`config.mk`:
```
export PLATFORM = asap7
export DESIGN_NAME = hazard_ctrl
export DESIGN_NICKNAME = d
export VERILOG_FILES = /design/src/rtl/hazard_ctrl.sv
export SDC_FILE = /design/constraint.sdc
export NUM_CORES = 1
export LEC_CHECK = 0
export BUFFER_PORTS_ARGS = -buffer_cell BUFx2_ASAP7_75t_R
export CAP_MARGIN = 30
export CORE_UTILIZATION = 40
export CORNER = TC
export DETAILED_ROUTE_END_ITERATION = 7
export PLACE_DENSITY = 0.69
export REMOVE_ABC_BUFFERS = 1
export SYNTH_ARGS = -nofsm -noshare
export SYNTH_HDL_FRONTEND = slang
export SYNTH_SLANG_ARGS = --single-unit
```
`constraint.sdc`:
```
# times in ps, capacitances in fF
create_clock -name clk -period 308 [get_ports clk]
set_input_delay 30.8 -clock clk [delete_from_list [all_inputs] [get_ports clk]]
set_output_delay 30.8 -clock clk [all_outputs]
set_load 0.5 [all_outputs]
```
`src/rtl/hazard_ctrl.sv`:
```
// Pipeline hazard/flush controller: load-use stalls, jump/branch flushes and multi-cycle
// mult/div holds, plus saturating stall/flush performance counters.
module hazard_ctrl #(
  parameter int MD_CYCLES = 4,
  parameter int CNT_W     = 16
) (
  input  logic             clk,
  input  logic             reset,
  input  logic [31:0]      if_id_inst,
  input  logic             id_ex_mem_read,
  input  logic [4:0]       id_ex_rt,
  input  logic             id_jump,
  input  logic             mem_branch_taken,
  input  logic             md_start,
  output logic [1:0]       if_id_op,
  output logic             pc_hold,
  output logic             id_ex_hold,
  output logic             id_ex_flush,
  output logic             ex_mem_flush,
  output logic [CNT_W-1:0] stall_cnt,
  output logic [CNT_W-1:0] flush_cnt
);

  localparam int MDW = (MD_CYCLES > 2) ? $clog2(MD_CYCLES) : 1;

  localparam logic [1:0] OP_LOAD  = 2'b00;
  localparam logic [1:0] OP_FLUSH = 2'b01;
  localparam logic [1:0] OP_HOLD  = 2'b10;

  typedef enum logic {IDLE, MD_BUSY} state_e;

  state_e           state_q, state_d;
  logic [MDW-1:0]   md_cnt_q, md_cnt_d;
  logic [CNT_W-1:0] stall_cnt_q, stall_cnt_d;
  logic [CNT_W-1:0] flush_cnt_q, flush_cnt_d;

  logic [5:0] opcode;
  logic [4:0] inst_rs;
  logic [4:0] inst_rt;
  logic       rt_is_source;
  logic       load_use;
  logic       unused_inst;

  function automatic logic [CNT_W-1:0] sat_inc(input logic [CNT_W-1:0] v);
    return (&v) ? v : v + CNT_W'(1);
  endfunction

  assign opcode      = if_id_inst[31:26];
  assign inst_rs     = if_id_inst[25:21];
  assign inst_rt     = if_id_inst[20:16];
  assign unused_inst = ^if_id_inst[15:0];

  // rt is a read operand only for R-type, beq, bne and sw; for other I-types it is the destination.
  assign rt_is_source = (opcode == 6'b000000) || (opcode == 6'b000100) ||
                        (opcode == 6'b000101) || (opcode == 6'b101011);

  assign load_use = id_ex_mem_read && (id_ex_rt != 5'd0) &&
                    ((id_ex_rt == inst_rs) || ((id_ex_rt == inst_rt) && rt_is_source));

  always_comb begin
    if_id_op     = OP_LOAD;
    pc_hold      = 1'b0;
    id_ex_hold   = 1'b0;
    id_ex_flush  = 1'b0;
    ex_mem_flush = 1'b0;
    if (!reset) begin
      if (mem_branch_taken) begin
        if_id_op     = OP_FLUSH;
        id_ex_flush  = 1'b1;
        ex_mem_flush = 1'b1;
      end else if (state_q == MD_BUSY) begin
        if_id_op     = OP_HOLD;
        pc_hold      = 1'b1;
        id_ex_hold   = 1'b1;
        ex_mem_flush = 1'b1;
      end else if (load_use) begin
        if_id_op    = OP_HOLD;
        pc_hold     = 1'b1;
        id_ex_flush = 1'b1;
      end else if (id_jump) begin
        if_id_op = OP_FLUSH;
      end
    end
  end

  always_comb begin
    state_d  = state_q;
    md_cnt_d = md_cnt_q;
    if (mem_branch_taken) begin
      // A taken branch cancels any wrong-path mult/div, including one starting now.
      state_d  = IDLE;
      md_cnt_d = '0;
    end else begin
      case (state_q)
        IDLE: begin
          if (md_start) begin
            state_d  = MD_BUSY;
            md_cnt_d = MDW'(MD_CYCLES - 2);
          end
        end
        MD_BUSY: begin
          if (md_cnt_q == '0) begin
            state_d = IDLE;
          end else begin
            md_cnt_d = md_cnt_q - MDW'(1);
          end
        end
        default: state_d = IDLE;
      endcase
    end
  end

  assign stall_cnt_d = pc_hold                ? sat_inc(stall_cnt_q) : stall_cnt_q;
  assign flush_cnt_d = (if_id_op == OP_FLUSH) ? sat_inc(flush_cnt_q) : flush_cnt_q;

  always_ff @(posedge clk) begin
    if (reset) begin
      state_q     <= IDLE;
      md_cnt_q    <= '0;
      stall_cnt_q <= '0;
      flush_cnt_q <= '0;
    end else begin
      state_q     <= state_d;
      md_cnt_q    <= md_cnt_d;
      stall_cnt_q <= stall_cnt_d;
      flush_cnt_q <= flush_cnt_d;
    end
  end

  assign stall_cnt = stall_cnt_q;
  assign flush_cnt = flush_cnt_q;

endmodule
```
Word-level counts from Yosys, hierarchy flattened
Cells that the tools add are included.

Register bits: 35. Word-level logic and storage cells: 57.

Add/subtract/negate cells: 3. Equal/unequal tests: 8. Mux-type cells: 23. Bitwise gates (word level): 3. Reduce and logical (&&, ||, !) cells: 16.

Operators by type and width (count): adder 16 x 1 -> 16 bit (second input constant) (2); AND reduction 16 bit (2); two-way mux 1 bit (15); == test 6 x 3 -> 1 bit (second input constant) (2); two-way mux 2 bit (6); == test 5 bit (2); == test 6 bit (second input constant) (1); zero test 6 bit (1); AND reduction 2 bit (3); nonzero test 5 bit (1); logical OR 1 bit (4); inequality test 2 bit (second input constant) (2); case mux 2 bit (2 select lines) (1); logical AND 1 bit (3); inverter 1 bit (3); == test 2 x 1 -> 1 bit (second input constant) (1); zero test 2 bit (1); case mux 1 bit (2 select lines) (1); OR reduction 2 bit (1); subtractor 2 x 1 -> 2 bit (second input constant) (1).

Depth between registers and ports, before layout
Gate-level depths: netlist (run 1).

Depth in word-level cells: 13. Gate-level depth with buffers: 9.

Least setup slack after synthesis (run 1)
No wires, ideal clock.

Path type: reg-to-reg. Start: register stall_cnt_q[2] (netlist: stall_cnt[2]). End: register stall_cnt_q[11] (netlist: stall_cnt[11]). Arrival time: 316.3 ps. Data required time: 287.7 ps. Slack: -28.5 ps. Stages on the path, launching flop included: 8. Buffers on the path: 0. Period minus slack after synthesis: 336.5 ps. Cell sequence: DFFHQNx1 -> OR5x1 -> OR4x1 -> NOR3x1 -> OR4x1 -> OR4x2 -> OR3x1 -> AOI211x1.

Longest elaborated chain between the ends: 3. Elaborated cells on any way between the ends: 4.

Ends and longest elaborated chain: from (decl) (RTL line 34) `logic [CNT_W-1:0] stall_cnt_q, stall_cnt_d;`; from (signal assigned) (RTL line 125) `stall_cnt_q <= stall_cnt_d;`; parallel branches: the longest is 3 deep, another holds adder 16 x 1 -> 16 bit.

Several ways; the timed one is not identified. A chain may end at the register's enable or synchronous reset.

Worst setup path in the final report (run 1)
Start: register stall_cnt_q[4] (netlist: stall_cnt[4]). End: register stall_cnt_q[11] (netlist: stall_cnt[11]).

The elaborated chain is that of the path after synthesis.

==> results of run 1 <==
worst max path at each step:
stage,start,to,slack (ps),cells past startpoint
after CTS,flush_cnt[11],flush_cnt[4],0.3,8
after floorplan,stall_cnt[2],stall_cnt[11],-30,7
final,stall_cnt[4],stall_cnt[11],-4,7
after global routing,id_ex_rt[0],if_id_op[0],-8,10
after detailed placement,id_ex_rt[0],stall_cnt[11],-24,8
after global placement,id_ex_rt[0],stall_cnt[11],-22,8
state kept, by name (all words and copies together) (netlist names):
name,count
md_cnt_q,2
stall_cnt,16
flush_cnt,16
state_q,1
per-stage QoR:
| stage | std cells | area [sq um] | utilization, % |
|---|---|---|---|
| 3_3_place_gp | 407 | 39.7 | 54.9 |
| 5_1_grt | 426 | 41.6 | 57.5 |
| 4_1_cts | 421 | 41.0 | 56.7 |
| 6_report | 426 | 41.6 | 57.5 |
| 3_5_place_dp | 407 | 39.7 | 54.9 |
| 2_1_floorplan | 239 | 29.6 | - |
area by class of cell:
cell class                      instances  area, sq um
Clock inverter                          1       0.0729
Multi-Input combinational cell        165         17.8
Sequential cell                        35         10.2
Timing Repair Buffer                  116         9.21
Tap cell                               62         1.81
Fill cell                             400         30.8
Inverter                               40         1.75
Clock buffer                            7        0.685
cells in the final DEF (no fill, tap or decap), types with 6 or more instances in the layout:
master,netlist,final
OR5x1,7,7
OAI21x1,6,6
OA21x2,10,10
NAND2x1,6,6
NOR2x1,15,15
AND3x1,8,8
BUFx2,7,69
OR4x1,14,14
AND2x2,16,16
INVx1,40,40
AO21x1,11,10
BUFx3,0,52
OA211x2,6,6
DFFHQNx1,35,35
AOI21x1,8,9
OR3x1,19,19
XNOR2x2,15,15
power breakdown:
group          total [mW]  switching, mW  internal [mW]
Clock              0.0847         0.0473         0.0373
Combinational      0.0423         0.0192         0.0231
Sequential          0.136       0.000974          0.135
cells by family (layout without fill, tap and decap cells):
logic type	after synthesis	in the layout	synth area share [%]
compound gates	45	46	16.3
xor+xnor	20	20	10.7
buf+inv	48	164	7.96
flops	35	35	33.8
simple gates	99	99	31.3
layer usage:
metal | routed length [um] | global-route usage (%) | vias up
M1 | - | - | 1076
M2 | 235 | 14.8 | 1331
M3 | 313 | 14.6 | 134
M4 | 63 | 2.67 | 39
M5 | 33 | 2.59 | 0
M6 | 0 | 0 | 0
M7 | 0 | 0 | -
Yosys cell counts, types with 2 or more instances:
library cell  count  share of area [%]
OAI21x1           6                2.3
NOR2x1           15                4.3
XOR2x2            4                2.1
OR3x1            19                5.5
NAND2x1           6                1.7
AND5x1            4                1.5
BUFx2             7                1.7
AOI21x1           8                3.1
OR2x2             5                1.4
OR5x1             7                2.7
NOR3x1            2                1.1
AO21x1           11                3.2
AOI211x1          2                1.2
OA211x2           6                2.3
OA21x2           10                3.4
AND3x1            8                2.3
INVx1            40                5.8
DFFHQNx1         35                 34
XNOR2x2          15                8.0
OR4x1            14                4.7
AND2x2           16                4.6
tightest hold or removal path, delay by kind of cell:
| kind | cells | cell delay [ps] |
|---|---|---|
| buffers and inverters | 1 | 15 |
| AND/OR/NAND/NOR | 1 | 17 |
| AO/OA/AOI/OAI | 1 | 9 |
what timing repair did:
action | 4_1_cts | 5_1_grt
pin swaps | 4 | 15
endpoints found under the setup margin | 13 | 12
cloned | 1 | 0
gates resized for setup | 1 | 1
hold buffers | 0 | 0
setup buffers | 5 | 5
==> flow_summary.json, run 1 <==
{
  "status": "complete, but fails checks",
  "violations": "negative setup slack",
  "grt_use_total_pct": 7.11,
  "reg2reg_depth": 7,
  "cts_tree": "built",
  "gp_congestion": 0.521,
  "clk_latency_ps": 52,
  "ir_worst_vdd_mv": 1.74,
  "async_reset_ff_share_pct": 0,
  "grt_first_pass_wirelength_mm": 1.06,
  "p_leak_nw": 43.6,
  "first_global_vias": 2525,
  "worst_pin_slew_ps": 72.8,
  "ant_nets": 0,
  "grt_overflow_total": 0,
  "hold_path_end": "md_cnt_q[0]",
  "crit_family": "simple AND/OR/NAND/NOR gates",
  "wl_per_cell_um": 1.51,
  "first_pass_iters": 4,
  "r2r_end": "stall_cnt[11]",
  "hold_viol": 0,
  "hold_path_depth": 3,
  "cp-end-kind": "flop",
  "drt_iter0_markers": 57,
  "viasPerCell": 6.06,
  "root_buffer": "BUFx2",
  "clock_skew_ps": 4.86,
  "synth-seq-area-share_pct": 33.8,
  "reg2reg_setup_slack_ps": -4,
  "design.core.area_sq_um": 72.3,
  "clkSinkCount": 35,
  "slowest_delay_ps": 60,
  "path_clk_slew_ps": 34,
  "diodes": 0,
  "finalCritPeriodShare_pct": 101,
  "dp_slack_ps": -24.4,
  "vias": 2580,
  "worst_hold_slack_ps": 2.35,
  "die_x_um": 10.7,
  "synth_cell_type_count": 28,
  "critical_path_class": "flop to flop",
  "fmax_ghz": 3.20,
  "finalPower_mw": 0.263,
  "nets": 406,
  "crit_chain": "OR5x1 -> OR4x1 -> NOR3x1 -> OR4x1 -> OR4x2 -> OR3x1 -> AOI211x1",
  "syn_inst": 247,
  "yosysWarnings": 1,
  "setup_viol": 2,
  "ios": 81,
  "place_hpwl_um": 515,
  "area_delta_synth_final_pct": 37.5,
  "crit_path_max_fanout": 6,
  "htreeDepth": 2,
  "fin_tns_setup_ps": -5.11,
  "ys_seq_elements": 35,
  "drive_gt1_share_pct": 50.0,
  "hold_class": "input pin to flop",
  "yosys_most_used_dff": "DFFHQNx1",
  "die_h_um": 10.7,
  "fin_crit_ps": 312,
  "fin_ws_ps": -4.23,
  "crit_top_cell": "OR4x1",
  "min-delay-start": "md_start",
  "slew_violations": 0,
  "crit_required_ps": 345,
  "powerDensity_nw_per_um2": 6330,
  "start_kind": "flop",
  "cts.path.max_buffers": 2,
  "floorplan.initialDensity_pct": 41.8,
  "critical_path_buf_inv_count": 0,
  "routed_wl_um": 645,
  "avgSynthCellArea_sq_um": 0.122,
  "portBuffers": 64,
  "crit_arrival_ps": 349,
  "rsz0062_at_grt": "true",
  "cap_viol_max_count": 0,
  "timing.rr.start": "stall_cnt[4]",
  "die_area_sq_um": 114,
  "grt_max_degree": 16,
  "critPathSlowestCell": "DFFHQNx1",
  "rows": 31,
  "drcViolationCount": 0,
  "cts_buffers": 5,
  "slew_headroom_pct": 77.2,
  "syn_area_sq_um": 30.2
}
(Power assumes the default switching activity.)
==> run 2, diff against run 1 <==
--- a/config.mk
+++ b/config.mk
@@ -5,12 +5,13 @@
 export SDC_FILE = /design/constraint.sdc
 export NUM_CORES = 1
 export LEC_CHECK = 0
+export ABC_AREA = 1
 export BUFFER_PORTS_ARGS = -buffer_cell BUFx2_ASAP7_75t_R
 export CAP_MARGIN = 30
 export CORE_UTILIZATION = 40
 export CORNER = TC
 export DETAILED_ROUTE_END_ITERATION = 7
-export PLACE_DENSITY = 0.69
+export PLACE_DENSITY = 0.67
 export REMOVE_ABC_BUFFERS = 1
 export SYNTH_ARGS = -nofsm -noshare
 export SYNTH_HDL_FRONTEND = slang
==> run 2 against run 1 <==
The flow now finishes without violations; largest power group unchanged; synthesized cell count increased by 18%; fmax increased by 5.3%; total power decreased by 0.97%; non-clock buffer count decreased by 24; final cell count increased by 5.9%; combinational power increased by 3%; global-route usage decreased by 0.92 points; critical path type unchanged; core utilization decreased by 5.8 points; flip-flop and latch count unchanged; sequential share of layout area decreased by 3.0 points.
==> flow_summary.json, run 2 <==
{
  "ys_seq_elements": 35,
  "fill_cells": 516,
  "timing.rr.start": "stall_cnt[1]",
  "worstSetupStartpoint": "stall_cnt[1]",
  "crit_required_ps": 347,
  "finalNonFillerCells": 451,
  "post-place-cells": 437,
  "crit_path_max_fanout": 6,
  "regArea_sq_um": 10.2,
  "r2r_end": "stall_cnt[6]",
  "grt_first_pass_wirelength_mm": 1.14,
  "hold_viol": 0,
  "floorplan.initialDensity_pct": 41.7,
  "hold_class": "input pin to flop",
  "design.core.area_sq_um": 91.9,
  "fin_crit_ps": 297,
  "synth_most_common_cell": "INVx1",
  "grt_max_degree": 24,
  "cp-end-kind": "flop",
  "synthTopCellsByArea": "DFFHQNx1 (27%), NAND3x1 (13%), XOR2x2 (11%), AOI21x1 (8.5%), OAI21x1 (7.6%)",
  "yosysWarnings": 1,
  "async_reset_ff_share_pct": 0,
  "diodes": 0,
  "setup_viol": 0,
  "first_global_vias": 2637,
  "reg2reg_depth": 10,
  "synth_commonest_cells": "INVx1 (40), DFFHQNx1 (35), NAND3x1 (31)",
  "final_common_cell": "BUFx2",
  "ant_nets": 0,
  "layout_common_cells": "BUFx2 (71), INVx1 (39), DFFHQNx1 (35)",
  "nets": 423,
  "area_delta_synth_final_pct": 23.7,
  "clk_latency_ps": 53,
  "gp_congestion": 0.538,
  "yosysTopAreaCellShare_pct": 26.6,
  "status": "complete, no violations",
  "wl_per_cell_um": 1.49,
  "vias": 2583,
  "reg2reg_setup_slack_ps": 11,
  "ios": 81,
  "first_pass_iters": 2,
  "slew_headroom_pct": 76.8,
  "place_hpwl_um": 547,
  "p_seq_share_pct": 52.1,
  "grt_use_total_pct": 6.19,
  "switching_share_pct": 26.5,
  "cts.path.max_buffers": 2,
  "switchingPower_mw": 0.0691,
  "worst_pin_slew_ps": 74.3,
  "rsz0062_at_grt": "true",
  "slew_violations": 0,
  "powerDensity_nw_per_um2": 5490,
  "portBuffers": 64,
  "clock_skew_ps": 5.76,
  "path_clk_slew_ps": 31,
  "finalPower_mw": 0.261,
  "drt_iter0_markers": 19,
  "intPower_mw": 0.191,
  "avgSynthCellArea_sq_um": 0.131,
  "drive_gt1_share_pct": 44.6,
  "synth_top_cell_by_area": "DFFHQNx1",
  "synth-seq-area-share_pct": 26.6,
  "critPathCapture": "stall_cnt[6]",
  "synth_cell_type_count": 30,
  "crit_arrival_ps": 336,
  "htreeDepth": 2,
  "p_leak_nw": 45.3,
  "die_x_um": 11.8,
  "critical_path_class": "flop to flop",
  "rows": 35,
  "cap_viol_max_count": 0,
  "yosys_most_used_dff": "DFFHQNx1",
  "syn_area_sq_um": 38.3,
  "cts_buffers": 5,
  "root_buffer": "BUFx2",
  "cts_tree": "built",
  "drcViolationCount": 0,
  "syn_inst": 292,
  "viasPerCell": 5.73,
  "fmax_ghz": 3.37,
  "die_area_sq_um": 139,
  "finalCritPeriodShare_pct": 96.3,
  "routed_wl_um": 673,
  "clkPwrFrac_pct": 31.2,
  "clkSinkCount": 35,
  "start_kind": "flop",
  "p_comb_share_pct": 16.7,
  "die_h_um": 11.8,
  "grt_overflow_total": 0,
  "multi_input_area_sq_um": 24.8,
  "holdBufCountCts": 0,
  "ir_worst_vdd_mv": 1.71
}
==> run 2: cell count changes in the layout (fill, tap and decap cells not counted), sizes merged, moves of 17 or more <==
cell	change
NAND3	+32
BUF	-23
XOR2	+22
AOI21	+19
OAI21	+19
NAND2	+17
OR3	-17
==> run 2: how the worst min path moves through the flow <==
| stage | start | endpoint | slack (ps) | cells past startpoint |
|---|---|---|---|---|
| after floorplan | reset | flush_cnt[0] | 26 | 1 |
| after global placement | flush_cnt[6] | flush_cnt[6] | 52 | 1 |
| after detailed placement | flush_cnt[6] | flush_cnt[6] | 52 | 1 |
| after CTS | reset | md_cnt_q[0] | 14 | 3 |
| after global routing | reset | md_cnt_q[0] | 13 | 3 |
| final | reset | md_cnt_q[0] | 16 | 3 |
==> run 2: worst max-delay path, stage by stage, from the launching register on <==
cell	delay, ps
DFFHQNx1	70
NOR2x2	21
NAND2x2	13
NOR2x2	16
AND4x2	43
NAND2x2	11
OR3x1	36
NAND2x2	19
BUFx3	29
NAND2x1	12
AOI21x1	12
==> run 2: per-stage QoR <==
| stage | setup TNS (ps) | area [sq um] | hold WS (ps) | util (%) | worst slack, ps |
|---|---|---|---|---|---|
| final | 0 | 47.4 | 16.0 | 51.6 | 11.4 |
| after global routing | -8.43 | 47.4 | 13.0 | 51.6 | -2.12 |
| after CTS | 0 | 46.9 | 14.2 | 51.0 | 3.22 |
| after detailed placement | 0 | 46.1 | 52.4 | 50.2 | 6.08 |
| after global placement | 0 | 46.1 | 51.7 | 50.2 | 9.34 |
| after floorplan | -2136 | 37.2 | 25.5 | - | -104 |
==> run 2: kinds of logic after synthesis <==
logic type,after synthesis,synth area share (%)
xor gates and xnor gates,30,12.6
and+or+nand+nor,102,32.2
buffers and inverters,58,8.71
DFF,35,26.6
AOI/OAI and AO/OA,67,19.9
==> run 2: area by class of cell <==
cell class	count	share of cell area, %
timing repair buffer	92	15.7
clock buffer	8	1.51
inverter	47	4.64
tap	70	4.31
multi-input combinational	199	52.3
sequential	35	21.5
==> run 2: metal layers <==
layer  wire length [um]  vias up  track usage, %
M3                  312      112            12.3
M6                    0        0               0
M5                   33        0            2.47
M2                  265     1324            12.6
M1                    -     1109               -
M4                   61       38            2.94
M7                    0        -               0
==> run 2: power by group through the flow <==
stage | Clock (mW) | Sequential, mW | Combinational, mW
final | 0.0814 | 0.136 | 0.0434
after global routing | 0.0879 | 0.136 | 0.0455
after CTS | 0.0833 | 0.136 | 0.0432
after detailed placement | 0 | 0.142 | 0.0431
after global placement | 0 | 0.142 | 0.0428
after floorplan | 0 | 0.142 | 0.0247
==> run 2: repair_timing <==
action / 4_1_cts / 5_1_grt
gates cloned: 0 / 1
setup buffers: 0 / 5
pin swaps: 0 / 3
endpoints found under the setup margin: 1 / 26
resized for setup: 1 / 2
==> run 3, diff against run 2 <==
--- a/config.mk
+++ b/config.mk
@@ -11,7 +11,7 @@
 export CORE_UTILIZATION = 40
 export CORNER = TC
 export DETAILED_ROUTE_END_ITERATION = 7
-export PLACE_DENSITY = 0.67
+export PLACE_DENSITY_LB_ADDON = 0.05
 export REMOVE_ABC_BUFFERS = 1
 export SYNTH_ARGS = -nofsm -noshare
 export SYNTH_HDL_FRONTEND = slang
==> run 3 against run 2 <==
Critical path depth down 1; final cell count increased by 0.44%; combinational power about the same; total power grew 1.9%; clock skew down 0.44 ps; die area unchanged; non-clock buffer count is 2 higher; core utilization increased by 0.21 points; sequential share of layout area is 0.086 points lower; critical endpoint is now flush_cnt[8]; highest routed layer unchanged.
==> flow_summary.json, run 3 (synthesized netlist as in run 2, its figures left out) <==
{
  "status": "complete, no violations",
  "start_kind": "flop",
  "wl_per_cell_um": 1.52,
  "worst_pin_slew_ps": 83.2,
  "hold_viol": 0,
  "routed_wl_um": 688,
  "path_clk_slew_ps": 36,
  "grt_use_total_pct": 6.39,
  "nets": 425,
  "clk_latency_ps": 53,
  "cts_buffers": 5,
  "hold_path_depth": 3,
  "cap_viol_max_count": 0,
  "p_seq_share_pct": 51.1,
  "die_h_um": 11.8,
  "powerDensity_nw_per_um2": 5580,
  "clock_skew_ps": 5.32,
  "ant_nets": 0,
  "crit_family": "simple AND/OR/NAND/NOR gates",
  "first_pass_iters": 3,
  "fmax_ghz": 3.37,
  "critical_path_buf_inv_count": 2,
  "fin_tns_setup_ps": 0,
  "worst_hold_slack_ps": 12.4,
  "viasPerCell": 5.71,
  "fill_cells": 530,
  "crit_arrival_ps": 334,
  "use_m2_pct": 14.2,
  "die_x_um": 11.8,
  "grt_first_pass_wirelength_mm": 1.16,
  "grt_use_m3_pct": 11.9,
  "switching_share_pct": 27.5,
  "layout_common_cells": "BUFx2 (70), INVx1 (39), DFFHQNx1 (35)",
  "hold_path_end": "flush_cnt[11]",
  "rows": 35,
  "grt_overflow_total": 0,
  "slew_headroom_pct": 74.0,
  "p_leak_nw": 45.6,
  "final_common_cell": "BUFx2",
  "cp-end-kind": "flop",
  "finalCritPeriodShare_pct": 96.3,
  "cts.path.max_buffers": 2,
  "grtUsagem4_pct": 3.28,
  "finalPower_mw": 0.265,
  "diodes": 0,
  "crit_chain": "INVx2 -> NAND3x2 -> NOR3x2 -> NAND3x1 -> NOR3x1 -> NAND3x2 -> BUFx12f -> NAND3x1 -> AOI21x1",
  "critPathSlowestCell": "DFFHQNx1",
  "post-place-cells": 437,
  "m3_wirelength_um": 299,
  "design.core.area_sq_um": 91.9,
  "top_usage_layer": "M2",
  "portBuffers": 64,
  "fin_crit_ps": 296,
  "drcViolationCount": 0,
  "cts_tree": "built",
  "slowest_delay_ps": 66,
  "critical_path_class": "flop to flop",
  "die_area_sq_um": 139,
  "setup_viol": 0,
  "floorplan.initialDensity_pct": 41.7,
  "timing.rr.start": "flush_cnt[2]",
  "slew_violations": 0,
  "clkSinkCount": 35,
  "switchingPower_mw": 0.0731,
  "reg2reg_setup_slack_ps": 12,
  "min-delay-start": "reset",
  "clkPwrFrac_pct": 32.5,
  "crit_path_max_fanout": 14,
  "place_hpwl_um": 549,
  "r2r_end": "flush_cnt[8]",
  "ios": 81,
  "reg2reg_depth": 9,
  "drive_gt1_share_pct": 44.9,
  "gp_congestion": 0.514,
  "root_buffer": "BUFx2",
  "grt_max_degree": 19,
  "first_global_vias": 2617,
  "hold_class": "input pin to flop",
  "wl_m2_um": 291,
  "multi_input_area_sq_um": 24.8,
  "dr_wl_m4_um": 67,
  "p_comb_share_pct": 16.4,
  "crit_required_ps": 346,
  "intPower_mw": 0.192,
  "area_delta_synth_final_pct": 24.2,
  "dp_slack_ps": 9.19,
  "htreeDepth": 2,
  "fin_ws_ps": 11.5,
  "drt_iter0_markers": 33,
  "regArea_sq_um": 10.2,
  "finalNonFillerCells": 453,
  "ir_worst_vdd_mv": 2.00,
  "vias": 2588
}
## run 3: through the flow
stage	instance area [sq um]	util (%)
after floorplan	37.2	-
after global placement	46.0	50.1
after detailed placement	46.0	50.1
after CTS	46.9	51.0
after global routing	47.6	51.8
final	47.6	51.8
## run 3: worst max-delay path by stage
stage                            start            end  slack [ps]  cells past startpoint
after global routing      flush_cnt[1]  flush_cnt[10]       -0.01                      9
final                     flush_cnt[2]   flush_cnt[8]          12                      9
after detailed placement  flush_cnt[1]  flush_cnt[12]           9                      9
after floorplan           stall_cnt[0]  stall_cnt[11]        -104                      9
after CTS                      state_q    if_id_op[1]           5                      5
after global placement    flush_cnt[0]  flush_cnt[11]           8                      9
## run 3: power groups by stage
stage	clock, mW	sequential (mW)	combinational [mW]
floorplan	0	0.142	0.0247
global placement	0	0.142	0.0433
detailed placement	0	0.142	0.0434
CTS	0.0884	0.136	0.0437
global route	0.0922	0.136	0.0460
finish	0.0862	0.136	0.0436
## run 3: tightest hold or removal path, stage by stage
cell and delay, ps:
BUFx2 13, BUFx2 27, AOI21x1 11
## run 3: area by class of cell
class,instances,area share (%)
Clock inverter,1,0.153
Sequential cell,35,21.4
Tap cell,70,4.29
Clock buffer,7,1.44
Inverter,47,4.59
Timing Repair Buffer,94,16.0
Multi-Input combinational cell,199,52.1
## run 3: layer usage
layer	share of wire (%)	vias to the layer above
M1	-	1113
M2	42	1335
M3	43	106
M4	9.7	34
M5	4.4	0
M6	0	0
M7	0	-
## run 3: timing repair
action                                  4_1_cts  5_1_grt
endpoints found under the setup margin        0       23
setup buffers                                 0        7
endpoints found under the hold margin         3        0
resized for setup                             0        2
hold buffers                                  1        0
